## config.mk

```make
export PLATFORM = asap7
export DESIGN_NAME = pp_compress_pipe_flat
export DESIGN_NICKNAME = d
export VERILOG_FILES = /design/src/rtl/pp_compress_if.sv /design/src/rtl/pp_compress_pipe.sv /design/src/flat_wrapper.sv
export SDC_FILE = /design/constraint.sdc
export NUM_CORES = 1
export LEC_CHECK = 0
export BUFFER_PORTS_ARGS = -buffer_cell BUFx4_ASAP7_75t_R
export CORE_MARGIN = 1
export CORE_UTILIZATION = 48
export CORNER = WC
export CTS_CLUSTER_DIAMETER = 30
export DETAILED_ROUTE_END_ITERATION = 8
export GPL_ROUTABILITY_DRIVEN = 0
export GPL_TIMING_DRIVEN = 0
export HOLD_SLACK_MARGIN = 10.0
export PLACE_DENSITY = 0.68
export SLEW_MARGIN = 25
export SYNTH_ARGS = -nofsm -noshare
export SYNTH_HDL_FRONTEND = slang
export SYNTH_SLANG_ARGS = --single-unit
```

## constraint.sdc

```tcl
# times in ps, capacitances in fF
create_clock -name clk -period 540 [get_ports clk]
set_input_delay 54 -clock clk [delete_from_list [all_inputs] [get_ports clk]]
set_output_delay 54 -clock clk [all_outputs]
set_load 1 [all_outputs]
```

## src/rtl/pp_compress_if.sv

```systemverilog
// pp_compress_if: operand/result valid-ready bus for the partial-product compressor pipe
interface pp_compress_if;
  logic        in_valid;
  logic        in_ready;
  logic [63:0] pp;
  logic        out_valid;
  logic        out_ready;
  logic [15:0] prod;
  modport master (output in_valid, pp, out_ready, input in_ready, out_valid, prod);
  modport slave  (input in_valid, pp, out_ready, output in_ready, out_valid, prod);
endinterface

```

## src/rtl/pp_compress_pipe.sv

```systemverilog
// pp_compress_pipe: 3-stage 4:2 compressor tree + CPA with OR-approximated low columns
module pp_compress_pipe #(
  parameter int APPROX_COLS = 0
) (
  input logic        clk,
  input logic        rst,
  pp_compress_if.slave bus
);
  localparam logic [15:0] AMASK = 16'((32'd1 << APPROX_COLS) - 32'd1);
  // returns {carry, sum}; the carry row still has to be shifted left by one
  function automatic logic [31:0] c42(input logic [15:0] w, x, y, z);
    logic [15:0] s, cy;
    logic c, t;
    c = 1'b0;
    s = '0;
    cy = '0;
    for (int k = 0; k < 16; k++) begin
      t = w[k] ^ x[k] ^ y[k];
      s[k] = t ^ z[k] ^ c;
      cy[k] = (t & z[k]) | (t & c) | (z[k] & c);
      c = (w[k] & x[k]) | (w[k] & y[k]) | (x[k] & y[k]);
    end
    return {cy, s};
  endfunction
  logic [15:0] row [8];
  logic [15:0] orr;
  logic [31:0] g0, g1, h;
  logic [15:0] r1 [4];
  logic [15:0] r2 [2];
  logic [15:0] a1, a2, prod_q;
  logic        v1, v2, v3, adv1, adv2, adv3;
  always_comb begin
    logic [15:0] raw;
    orr = '0;
    for (int j = 0; j < 8; j++) begin
      raw = 16'(bus.pp[8*j +: 8]) << j;
      orr = orr | raw;
      row[j] = raw & ~AMASK;
    end
  end
  assign g0 = c42(row[0], row[1], row[2], row[3]);
  assign g1 = c42(row[4], row[5], row[6], row[7]);
  assign h  = c42(r1[0], r1[1], r1[2], r1[3]);
  assign adv3 = bus.out_ready | !v3;
  assign adv2 = adv3 | !v2;
  assign adv1 = adv2 | !v1;
  assign bus.in_ready  = adv1;
  assign bus.out_valid = v3;
  assign bus.prod      = prod_q;
  always_ff @(posedge clk or posedge rst) begin
    if (rst) begin
      {v1, v2, v3} <= '0;
      r1 <= '{default: '0};
      r2 <= '{default: '0};
      {a1, a2, prod_q} <= '0;
    end else begin
      if (adv1) v1 <= bus.in_valid;
      if (adv1 && bus.in_valid) begin
        r1[0] <= g0[15:0];
        r1[1] <= g0[31:16] << 1;
        r1[2] <= g1[15:0];
        r1[3] <= g1[31:16] << 1;
        a1 <= orr & AMASK;
      end
      if (adv2) begin
        v2 <= v1;
        r2[0] <= h[15:0];
        r2[1] <= h[31:16] << 1;
        a2 <= a1;
      end
      // exact rows are zero in approximated columns, so OR-ing the approx field is carry-free
      if (adv3) begin
        v3 <= v2;
        prod_q <= (r2[0] + r2[1]) | a2;
      end
    end
  end
endmodule

```

## src/flat_wrapper.sv

```systemverilog
// flat-port wrapper written by rule: the top's interface ports become plain ports
module pp_compress_pipe_flat 
#(
  parameter int APPROX_COLS = 0
)
  (clk, rst, bus_in_valid, bus_pp, bus_out_ready, bus_in_ready, bus_out_valid, bus_prod);
  pp_compress_if bus_i ();
  input logic clk;
  input logic rst;
  input wire logic [$bits(bus_i.in_valid)-1:0] bus_in_valid;
  input wire logic [$bits(bus_i.pp)-1:0] bus_pp;
  input wire logic [$bits(bus_i.out_ready)-1:0] bus_out_ready;
  output wire logic [$bits(bus_i.in_ready)-1:0] bus_in_ready;
  output wire logic [$bits(bus_i.out_valid)-1:0] bus_out_valid;
  output wire logic [$bits(bus_i.prod)-1:0] bus_prod;
  assign bus_i.in_valid = bus_in_valid;
  assign bus_i.pp = bus_pp;
  assign bus_i.out_ready = bus_out_ready;
  assign bus_in_ready = bus_i.in_ready;
  assign bus_out_valid = bus_i.out_valid;
  assign bus_prod = bus_i.prod;
  pp_compress_pipe #(.APPROX_COLS(APPROX_COLS)) u_core (.clk(clk), .rst(rst), .bus(bus_i));
endmodule
```

[Word-level counts from Yosys, hierarchy flattened]
Cells that the tools add are included.
Cells by class
  add/subtract/negate cells: 1
  reductions and logical operators: 4
  bitwise operators: 295
Operator list (count)
  bitwise AND 1 bit: 127
  XOR 1 bit: 89
  OR 1 bit: 79
  adder 15 x 16 -> 16 bit: 1
  zero test 1 bit: 3
  logical AND 1 bit: 1
Storage, ports and cells
  output and inout bits: 18
  register bits: 83

[Logic depth before layout (Yosys ltp)]
Gate-level depths: netlist of run 1.
  depth after elaboration: 6
  mapped depth: 7
  mapped depth without buffers: 7

[Worst setup path before layout of run 1]
No wires, ideal clock.
  path type: register -> register
  start: reg u_core.r2[5] in the netlist's numbering
  end: reg u_core.prod_q[15] (netlist: u_core.bus.prod[15])
  slack: 93.6 ps
  cell stages (with the launch flop): 8
  data arrival time: 411.1 ps
  data required time: 504.6 ps
  cell sequence: DFFASRHQNx1 -> NOR2x1 -> FAx1 -> MAJx2 -> MAJx2 -> OAI21x1 -> AO211x2 -> AND3x1
Between the ends
  word-level cells in the longest chain between the ends: 1
Ends and longest elaborated chain
  from (decl): RTL line pp_compress_pipe.sv:29  | logic [15:0] r2 [2];
  adder 15 x 16 -> 16 bit: RTL line pp_compress_pipe.sv:74  | prod_q <= (r2[0] + r2[1]) | a2;
  to (signal assigned): RTL line pp_compress_pipe.sv:74
  to (decl): RTL line pp_compress_pipe.sv:30  | logic [15:0] a1, a2, prod_q;
No other way between the ends.
A chain may end at the register's enable or synchronous reset.

[Worst setup path after layout of run 1]
Ends and elaborated chain as after synthesis.

==> results of run 1 <==
worst max-delay path by stage:
stage,depth (start not counted),endpoint
CTS,7,u_core.bus.prod[15]
detailed placement,7,u_core.bus.prod[15]
global route,7,u_core.bus.prod[15]
floorplan,7,u_core.bus.prod[15]
global placement,2,u_core.r2[29]
finish,7,u_core.bus.prod[15]
metrics by stage:
step / power [uW] / utilization (%) / TNS, ps
2_1_floorplan: 503.3 / - / 0
3_3_place_gp: 559.8 / 59.94 / -2937
3_5_place_dp: 564.9 / 60.60 / 0
4_1_cts: 649.9 / 62.05 / 0
5_1_grt: 674.2 / 62.05 / 0
6_report: 644.7 / 62.05 / 0
critical path, stage by stage (launching register included):
cell and delay, ps:
DFFASRHQNx1 127, NOR2x1 36, FAx1 45, MAJx2 58
MAJx2 50, OAI21x1 39, AO211x2 54, AND3x1 35
state kept, by name (all words and copies together) (netlist names):
register	flops
u_core.bus.out_valid	1
u_core.v2	1
u_core.v1	1
u_core.r1	38
u_core.bus.prod	16
u_core.r2	26
layout make-up:
class,instances,share of cell area (%)
sequential,83,35.13
clock inverter,1,0.08139
clock buffer,15,1.774
multi-input combinational,293,38.43
tap,88,2.865
buffer,19,1.758
timing repair buffer,93,11.07
tie,83,4.053
inverter,98,4.835
repair_timing:
item,CTS,global route
hold endpoints to repair,17,0
gates resized for setup,0,0
hold buffers,6,0
cells by family after synthesis:
kind of cell	count (synthesis)	share of synthesized area [%]
and+or+nand+nor	123	15.25
DFF	83	43.83
buffers and inverters	117	8.164
adders and majority gates	44	12.00
AOI/OAI and AO/OA	103	15.56
other	1	0.06093
xor gates and xnor gates	23	5.138
power groups by stage:
stage          clock (uW)  combinational, uW  sequential [uW]
3_5_place_dp            0                320              245
5_1_grt              92.7                338              244
4_1_cts              87.5                322              241
3_3_place_gp            0                315              244
2_1_floorplan           0                263              240
6_report             85.4                319              240
routing by layer:
layer | vias up | part of all wire, % | global-route usage, %
M4 | 46 | 9.5 | 2.967
M3 | 231 | 50 | 16.49
M2 | 2499 | 36 | 18.55
M6 | 0 | 0 | 0
M7 | - | 0 | 0
M5 | 0 | 4.3 | 3.451
M1 | 1732 | - | -
cells in the final DEF (no fill, tap or decap), types with 24 or more instances in the layout:
| cell type | count |
|---|---|
| FAx1 | 39 |
| BUFx2 | 24 |
| AO21x1 | 24 |
| NAND2x1 | 51 |
| DFFASRHQNx1 | 83 |
| INVx1 | 97 |
| NOR2x1 | 26 |
| OA21x2 | 42 |
| BUFx4 | 93 |
| TIEHIx1 | 83 |
==> results.toml, run 1 <==
[detailed_routing]
first_iter_violations = 141
wl_m3_um = 614
drc = 0
wl_m4_um = 117
ant_nets = 0
drt-wirelength-per-cell_um = 1.596
dr.pass1.iters = 4
vias = 4508
drt-m2-wl_um = 448
viasPerCell = 5.832
wl_um = 1234

[sta]
max-slew-margin-rel_pct = 56.26
fin_crit_ps = 471.9
fin_ws_ps = 68.14
skew_ps = 5.837
drv_slew = 0
fmax_mhz = 2119
worst_pin_slew_ps = 140.0
period_share_pct = 87.38
rsz0062_at_grt = "no"
fin_hold_ws_ps = 26.19
setup_viol = 0
finalHoldViolations = 0

[final_layout]
fin_area_sq_um = 89.56
multi_input_area_sq_um = 34.42
antenna_cells = 0
nFillCells = 767
stdcell_count = 773
syn_to_final_growth_pct = 24.76
post_route_cells_drive_above_1_share_pct = 33.14
final_nets = 787
seq_area_sq_um = 31.46

[logic_synthesis]
synth_area_per_cell_sq_um = 0.1453
synth.top_cell.area_share_pct = 43.83
netlist_top_cells_area = "DFFASRHQNx1, FAx1, NAND2x1"
synthesis.area_sq_um = 71.79
yosysWarnings = 1
synth_cell_type_count = 33
synth-seq-cells = 83
synth_cells = 494
synth.largest_area_cell = "DFFASRHQNx1"
synth_most_common_cell = "INVx1"
ys_seq_area_share_pct = 43.83
postSynth.asyncResetShare_pct = 100.0
synth_ff_type = "DFFASRHQNx1"
ys_top_cells_by_count = "INVx1, DFFASRHQNx1, NAND2x1"

[clocking]
cts_max_path_buffers = 2
numCtsBuffers = 9
cts_setup_buffers = 0
root_buffer = "BUFx4"
cts_tree = "built"
clock-sinks = 83
htree_num_levels = 3
cts.clk_slew.worst_paths_ps = 35
worstSkewPairLatency_ps = 94

[placed_design]
portBuffers = 84
placed_cells = 751
placed_cell_area_sq_um = 87.47
post-place-ws_ps = 69.65
place_hpwl_um = 1042

[pwr]
p_sw_share_pct = 35.11
power_frac_comb_pct = 49.5
ir_worst_vdd_mv = 1.951
p_int_uw = 417.6
clkPwrFrac_pct = 13.2
p_leak_uw = 0.7696
seqPwrFrac_pct = 37.3
power_density_nw_per_um2 = 7198
switchingPower_uw = 226.3

[grt]
overflow = 0
grt_max_degree = 27
grt_first_pass_wirelength_um = 2146
grt_pass1_vias = 4580
track_usage_pct = 8.417

[hold_path]
min-delay-start = "bus_pp[31]"
hold_path_depth = 3
worst_hold_path.endpoint = "u_core.r1[58]"
holdCritPathClass = "primary input to register"

[floorplan]
core_area_sq_um = 144.3
num_rows = 44
start_util_pct = 49.74
die_area_sq_um = 202.5
die_y_um = 14.23
io_pins = 86
die_w_um = 14.23

[worst_setup_path]
worstReg2RegStart = "u_core.r2[5]"
start_kind = "register"
cp_max_fo = 4
r2r_cells = 7
worst_ep_arrival_time_ps = 538
crit_path_start = "u_core.r2[5]"
path_class = "register to register"
rrSetupSlack_ps = 68
r2r_end = "u_core.bus.prod[15]"
cp-end-kind = "register"
required_ps = 607

[status]
outcome = "completed"

[run]
max_cap_viol_count = 0
Power figures use the tool's default switching activity.
==> inputs of run 2 (changes only) <==
CORE_UTILIZATION = 40   (was 48)
PLACE_DENSITY = 0.6   (was 0.68)
clock period = 423 ps   (was 540 ps; I/O delays follow)
==> results.toml, run 2 (synthesis results as in run 1) <==
[sta]
max-slew-margin-rel_pct = 51.28
finalHoldViolations = 0
fmax_mhz = 2426
drv_slew = 0
fin_tns_setup_ps = 0
period_share_pct = 97.46
fin_hold_ws_ps = 16.15
fin_crit_ps = 412.3
worst_pin_slew_ps = 155.9
setup_viol = 0
skew_ps = 6.017
fin_ws_ps = 10.75
rsz0062_at_grt = "yes"

[detailed_routing]
first_iter_violations = 85
dr.pass1.iters = 3
drc = 0
drt-wirelength-per-cell_um = 1.609
vias = 4638
viasPerCell = 5.834
ant_nets = 0
wl_um = 1279

[clocking]
htree_num_levels = 3
clock-sinks = 83
numCtsBuffers = 9
cts_tree = "built"
cts.clk_slew.worst_paths_ps = 36
worstSkewPairLatency_ps = 93
cts_max_path_buffers = 2
root_buffer = "BUFx4"

[pwr]
seqPwrFrac_pct = 36.5
power_frac_comb_pct = 50.4
clkPwrFrac_pct = 13.1
p_leak_uw = 0.7804
switchingPower_uw = 292.8
power_density_nw_per_um2 = 9204
p_int_uw = 540.7
p_sw_share_pct = 35.09
ir_worst_vdd_mv = 2.572

[placed_design]
place_hpwl_um = 1038
placed_cell_area_sq_um = 87.51
post-place-ws_ps = -31.01
portBuffers = 84

[final_layout]
largest_reg_flops = 38
final_nets = 800
fin_area_sq_um = 90.64
layout_common_cells = "INVx1, BUFx4, DFFASRHQNx1, TIEHIx1, NAND2x1"
final_common_cell = "INVx1"
top_register = "u_core.r1"
syn_to_final_growth_pct = 26.26
post_route_cells_drive_above_1_share_pct = 34.43
antenna_cells = 0

[hold_path]
worst_hold_path.endpoint = "u_core.r1[50]"
min-delay-start = "bus_pp[1]"
holdCritPathClass = "primary input to register"
hold_path_depth = 4

[grt]
grt_first_pass_wirelength_um = 2193
overflow = 0
track_usage_pct = 7.039
grt_max_degree = 39
grt_pass1_vias = 4671

[floorplan]
num_rows = 49
die_y_um = 15.40
core_area_sq_um = 176.5
io_pins = 86
die_area_sq_um = 237.1
start_util_pct = 40.68
die_w_um = 15.40

[worst_setup_path]
r2r_end = "u_core.bus.prod[13]"
worstReg2RegStart = "u_core.r2[21]"
cp-end-kind = "register"
r2r_cells = 7
crit_path_start = "u_core.r2[21]"
rrSetupSlack_ps = 11
required_ps = 488
path_class = "register to register"
worst_ep_arrival_time_ps = 478
start_kind = "register"
cp_max_fo = 3

[status]
outcome = "completed"

[run]
max_cap_viol_count = 0
[run 2: worst max-delay path by stage]
stage | endpoint | slack (ps) | cells after the start
floorplan | u_core.bus.prod[15] | -4 | 7
global placement | u_core.bus.prod[15] | -25 | 7
detailed placement | u_core.bus.prod[15] | -31 | 7
CTS | u_core.bus.prod[13] | 0.5 | 7
global route | u_core.bus.prod[15] | -6 | 7
finish | u_core.bus.prod[13] | 11 | 7
[run 2: area by class of cell]
| type | count | area [sq um] |
|---|---|---|
| clock inverter | 1 | 0.07290 |
| buffer | 18 | 1.443 |
| tap | 98 | 2.858 |
| clock buffer | 14 | 1.545 |
| tie | 83 | 3.630 |
| fill | 972 | 85.82 |
| multi-input combinational | 293 | 34.51 |
| timing repair buffer | 107 | 10.76 |
| inverter | 98 | 4.359 |
| sequential | 83 | 31.46 |
[run 2: critical path, stage by stage (launching register included)]
cell         delay [ps]
DFFASRHQNx1         105
NOR2x1               31
FAx1                 36
MAJx2                49
MAJx2                48
OR3x1                52
AOI21x1              22
OA31x2               40
[run 2: metrics by stage]
| stage | util (%) | total power, uW | cells |
|---|---|---|---|
| after floorplan | - | 642.0 | 576 |
| after global placement | 49.20 | 716.0 | 758 |
| after detailed placement | 49.59 | 721.1 | 760 |
| after CTS | 51.10 | 836.8 | 789 |
| after global routing | 51.37 | 872.5 | 795 |
| final | 51.37 | 834.3 | 795 |
[run 2: what timing repair did]
| item | in CTS | in global routing |
|---|---|---|
| pin swaps | 2 | 5 |
| hold buffers | 6 | 4 |
| gates resized for setup | 1 | 2 |
| setup buffers | 8 | 3 |
| hold endpoints to repair | 37 | 4 |
| endpoints found under the setup margin | 31 | 29 |
[run 2: power groups by stage]
stage | logic [uW] | registers [uW] | clock network, uW
global placement | 404 | 312 | 0
detailed placement | 409 | 312 | 0
finish | 420 | 304 | 110
global route | 446 | 309 | 117
floorplan | 336 | 306 | 0
CTS | 421 | 305 | 111
[run 2: per-layer routing]
layer | share of wire [%] | wire length, um | vias up | global-route usage, %
M1 | - | - | 1758 | -
M5 | 4.1 | 52 | 0 | 2.762
M4 | 7.4 | 95 | 47 | 2.348
M7 | 0 | 0 | - | 0
M6 | 0 | 0 | 0 | 0
M3 | 48 | 618 | 192 | 13.57
M2 | 40 | 513 | 2641 | 15.98
==> inputs of run 3 (changes only) <==
BUFFER_PORTS_ARGS = unset   (was -buffer_cell BUFx4_ASAP7_75t_R)
DONT_BUFFER_PORTS = 1   (was unset)
PLACE_DENSITY = 0.56   (was 0.6)
==> results.toml, run 3 (synthesis results as in run 1) <==
[sta]
fmax_mhz = 2389
fin_ws_ps = 4.386
fin_hold_ws_ps = 15.00
rsz0062_at_grt = "yes"
worst_pin_slew_ps = 155.2
max-slew-margin-rel_pct = 51.50
finalHoldViolations = 0
period_share_pct = 98.96
setup_viol = 0
drv_slew = 0
fin_crit_ps = 418.6
skew_ps = 7.400

[pwr]
p_sw_share_pct = 36.65
power_density_nw_per_um2 = 9409
power_frac_comb_pct = 48.3
p_leak_uw = 0.6925
seqPwrFrac_pct = 37.7
p_int_uw = 509.9
clkPwrFrac_pct = 14.0
ir_worst_vdd_mv = 2.541
switchingPower_uw = 295.4

[worst_setup_path]
r2r_cells = 7
r2r_end = "u_core.bus.prod[13]"
path_class = "register to register"
start_kind = "register"
cp_max_fo = 3
worst_ep_arrival_time_ps = 486
cp-end-kind = "register"
worstReg2RegStart = "u_core.r2[21]"
required_ps = 490
crit_path_start = "u_core.r2[21]"
rrSetupSlack_ps = 4
endpoint = "u_core.bus.prod[13]"

[floorplan]
start_util_pct = 40.68
die_w_um = 15.40
die_area_sq_um = 237.1
core_area_sq_um = 176.5
num_rows = 49
die_y_um = 15.40
io_pins = 86

[final_layout]
fin_area_sq_um = 85.66
antenna_cells = 0
final_common_cell = "INVx1"
top_register = "u_core.r1"
largest_reg_flops = 38
nFillCells = 937
final_nets = 761
post_route_cells_drive_above_1_share_pct = 30.65
syn_to_final_growth_pct = 19.31
layout_common_cells = "INVx1, DFFASRHQNx1, TIEHIx1"
utilization_pct = 48.54

[grt]
grt_pass1_vias = 4472
track_usage_pct = 6.886
grt_first_pass_wirelength_um = 2132
overflow = 0
grt_max_degree = 36

[detailed_routing]
wl_m3_um = 599
viasPerCell = 5.956
vias = 4509
dr.pass1.iters = 3
drt-wirelength-per-cell_um = 1.657
wl_m4_um = 90
wl_um = 1254
drc = 0
drt-m2-wl_um = 507
ant_nets = 0
first_iter_violations = 114

[clocking]
cts_tree = "built"
htree_num_levels = 3
numCtsBuffers = 9
cts_max_path_buffers = 2
worstSkewPairLatency_ps = 96
clock-sinks = 83
root_buffer = "BUFx4"
cts.clk_slew.worst_paths_ps = 38

[run]
max_cap_viol_count = 0

[placed_design]
placed_cell_area_sq_um = 78.94
portBuffers = 0
place_hpwl_um = 995.9
post-place-ws_ps = -27.68

[hold_path]
holdCritPathClass = "primary input to register"

[status]
outcome = "completed"
[run 3: cell types whose count changed in the layout (fill, tap and decap cells not counted), moves of 2 or more]
cell,change
BUFx2,+39
BUFx3,-3
BUFx4,-84
BUFx4f,+2
BUFx6f,+3
INVx4,+2
[run 3: area by class of cell]
| class | instances | area [sq um] | share of cell area [%] |
|---|---|---|---|
| Sequential cell | 83 | 31.46 | 36.73 |
| Timing Repair Buffer | 66 | 5.322 | 6.213 |
| Clock buffer | 11 | 1.298 | 1.515 |
| Tie cell | 83 | 3.630 | 4.238 |
| Clock inverter | 5 | 0.4228 | 0.4936 |
| Tap cell | 98 | 2.858 | 3.336 |
| Buffer | 19 | 1.779 | 2.077 |
| Inverter | 98 | 4.359 | 5.089 |
| Multi-Input combinational cell | 294 | 34.53 | 40.31 |
[run 3: how the worst min path moves through the flow]
stage                          to  slack (ps)  depth (start not counted)    startpoint
2_1_floorplan       u_core.r1[48]          57                          1     bus_pp[0]
3_3_place_gp        u_core.r1[48]          57                          1     bus_pp[0]
3_5_place_dp   u_core.bus.prod[0]          32                          1           rst
4_1_cts             u_core.r1[13]          11                          3  bus_in_valid
5_1_grt             u_core.r1[57]           9                          4    bus_pp[30]
6_report            u_core.r1[36]          15                          3     bus_pp[3]
[run 3: what timing repair did]
item / CTS / global route
gates cloned: 0 / 1
gates resized for setup: 5 / 5
setup buffers: 8 / 1
hold buffers: 51 / 4
hold endpoints to repair: 94 / 4
setup endpoints to repair: 30 / 31
pin swaps: 4 / 4
[run 3: power groups by stage]
| stage | clock network (uW) | logic (uW) | registers [uW] |
|---|---|---|---|
| after global placement | 0 | 365 | 312 |
| after CTS | 115 | 390 | 305 |
| after detailed placement | 0 | 370 | 312 |
| after floorplan | 0 | 336 | 306 |
| after global routing | 121 | 414 | 308 |
| final | 113 | 389 | 304 |
[run 3: per-layer routing]
layer  GRT usage, %  share of wire [%]  vias up
M1                -                  -     1685
M6                0                  0        0
M3            13.06                 48      201
M7                0                  0        -
M4            2.315                7.2       55
M2            15.75                 40     2568
M5            2.846                4.5        0
[run 3: critical path: stages (launching register included)]
cell         delay (ps)
DFFASRHQNx1         107
NOR2x1               29
FAx1                 36
MAJx2                50
MAJx2                49
OR3x1                56
AOI21x1              22
OA31x2               40
[run 3: stage by stage]
stage	TNS [ps]	total power, uW	std cells
floorplan	-6.871	642.0	576
global placement	-585.0	676.9	674
CTS	-43.93	810.3	751
detailed placement	-715.3	681.8	676
global route	-9.077	843.5	757
finish	0	806.0	757
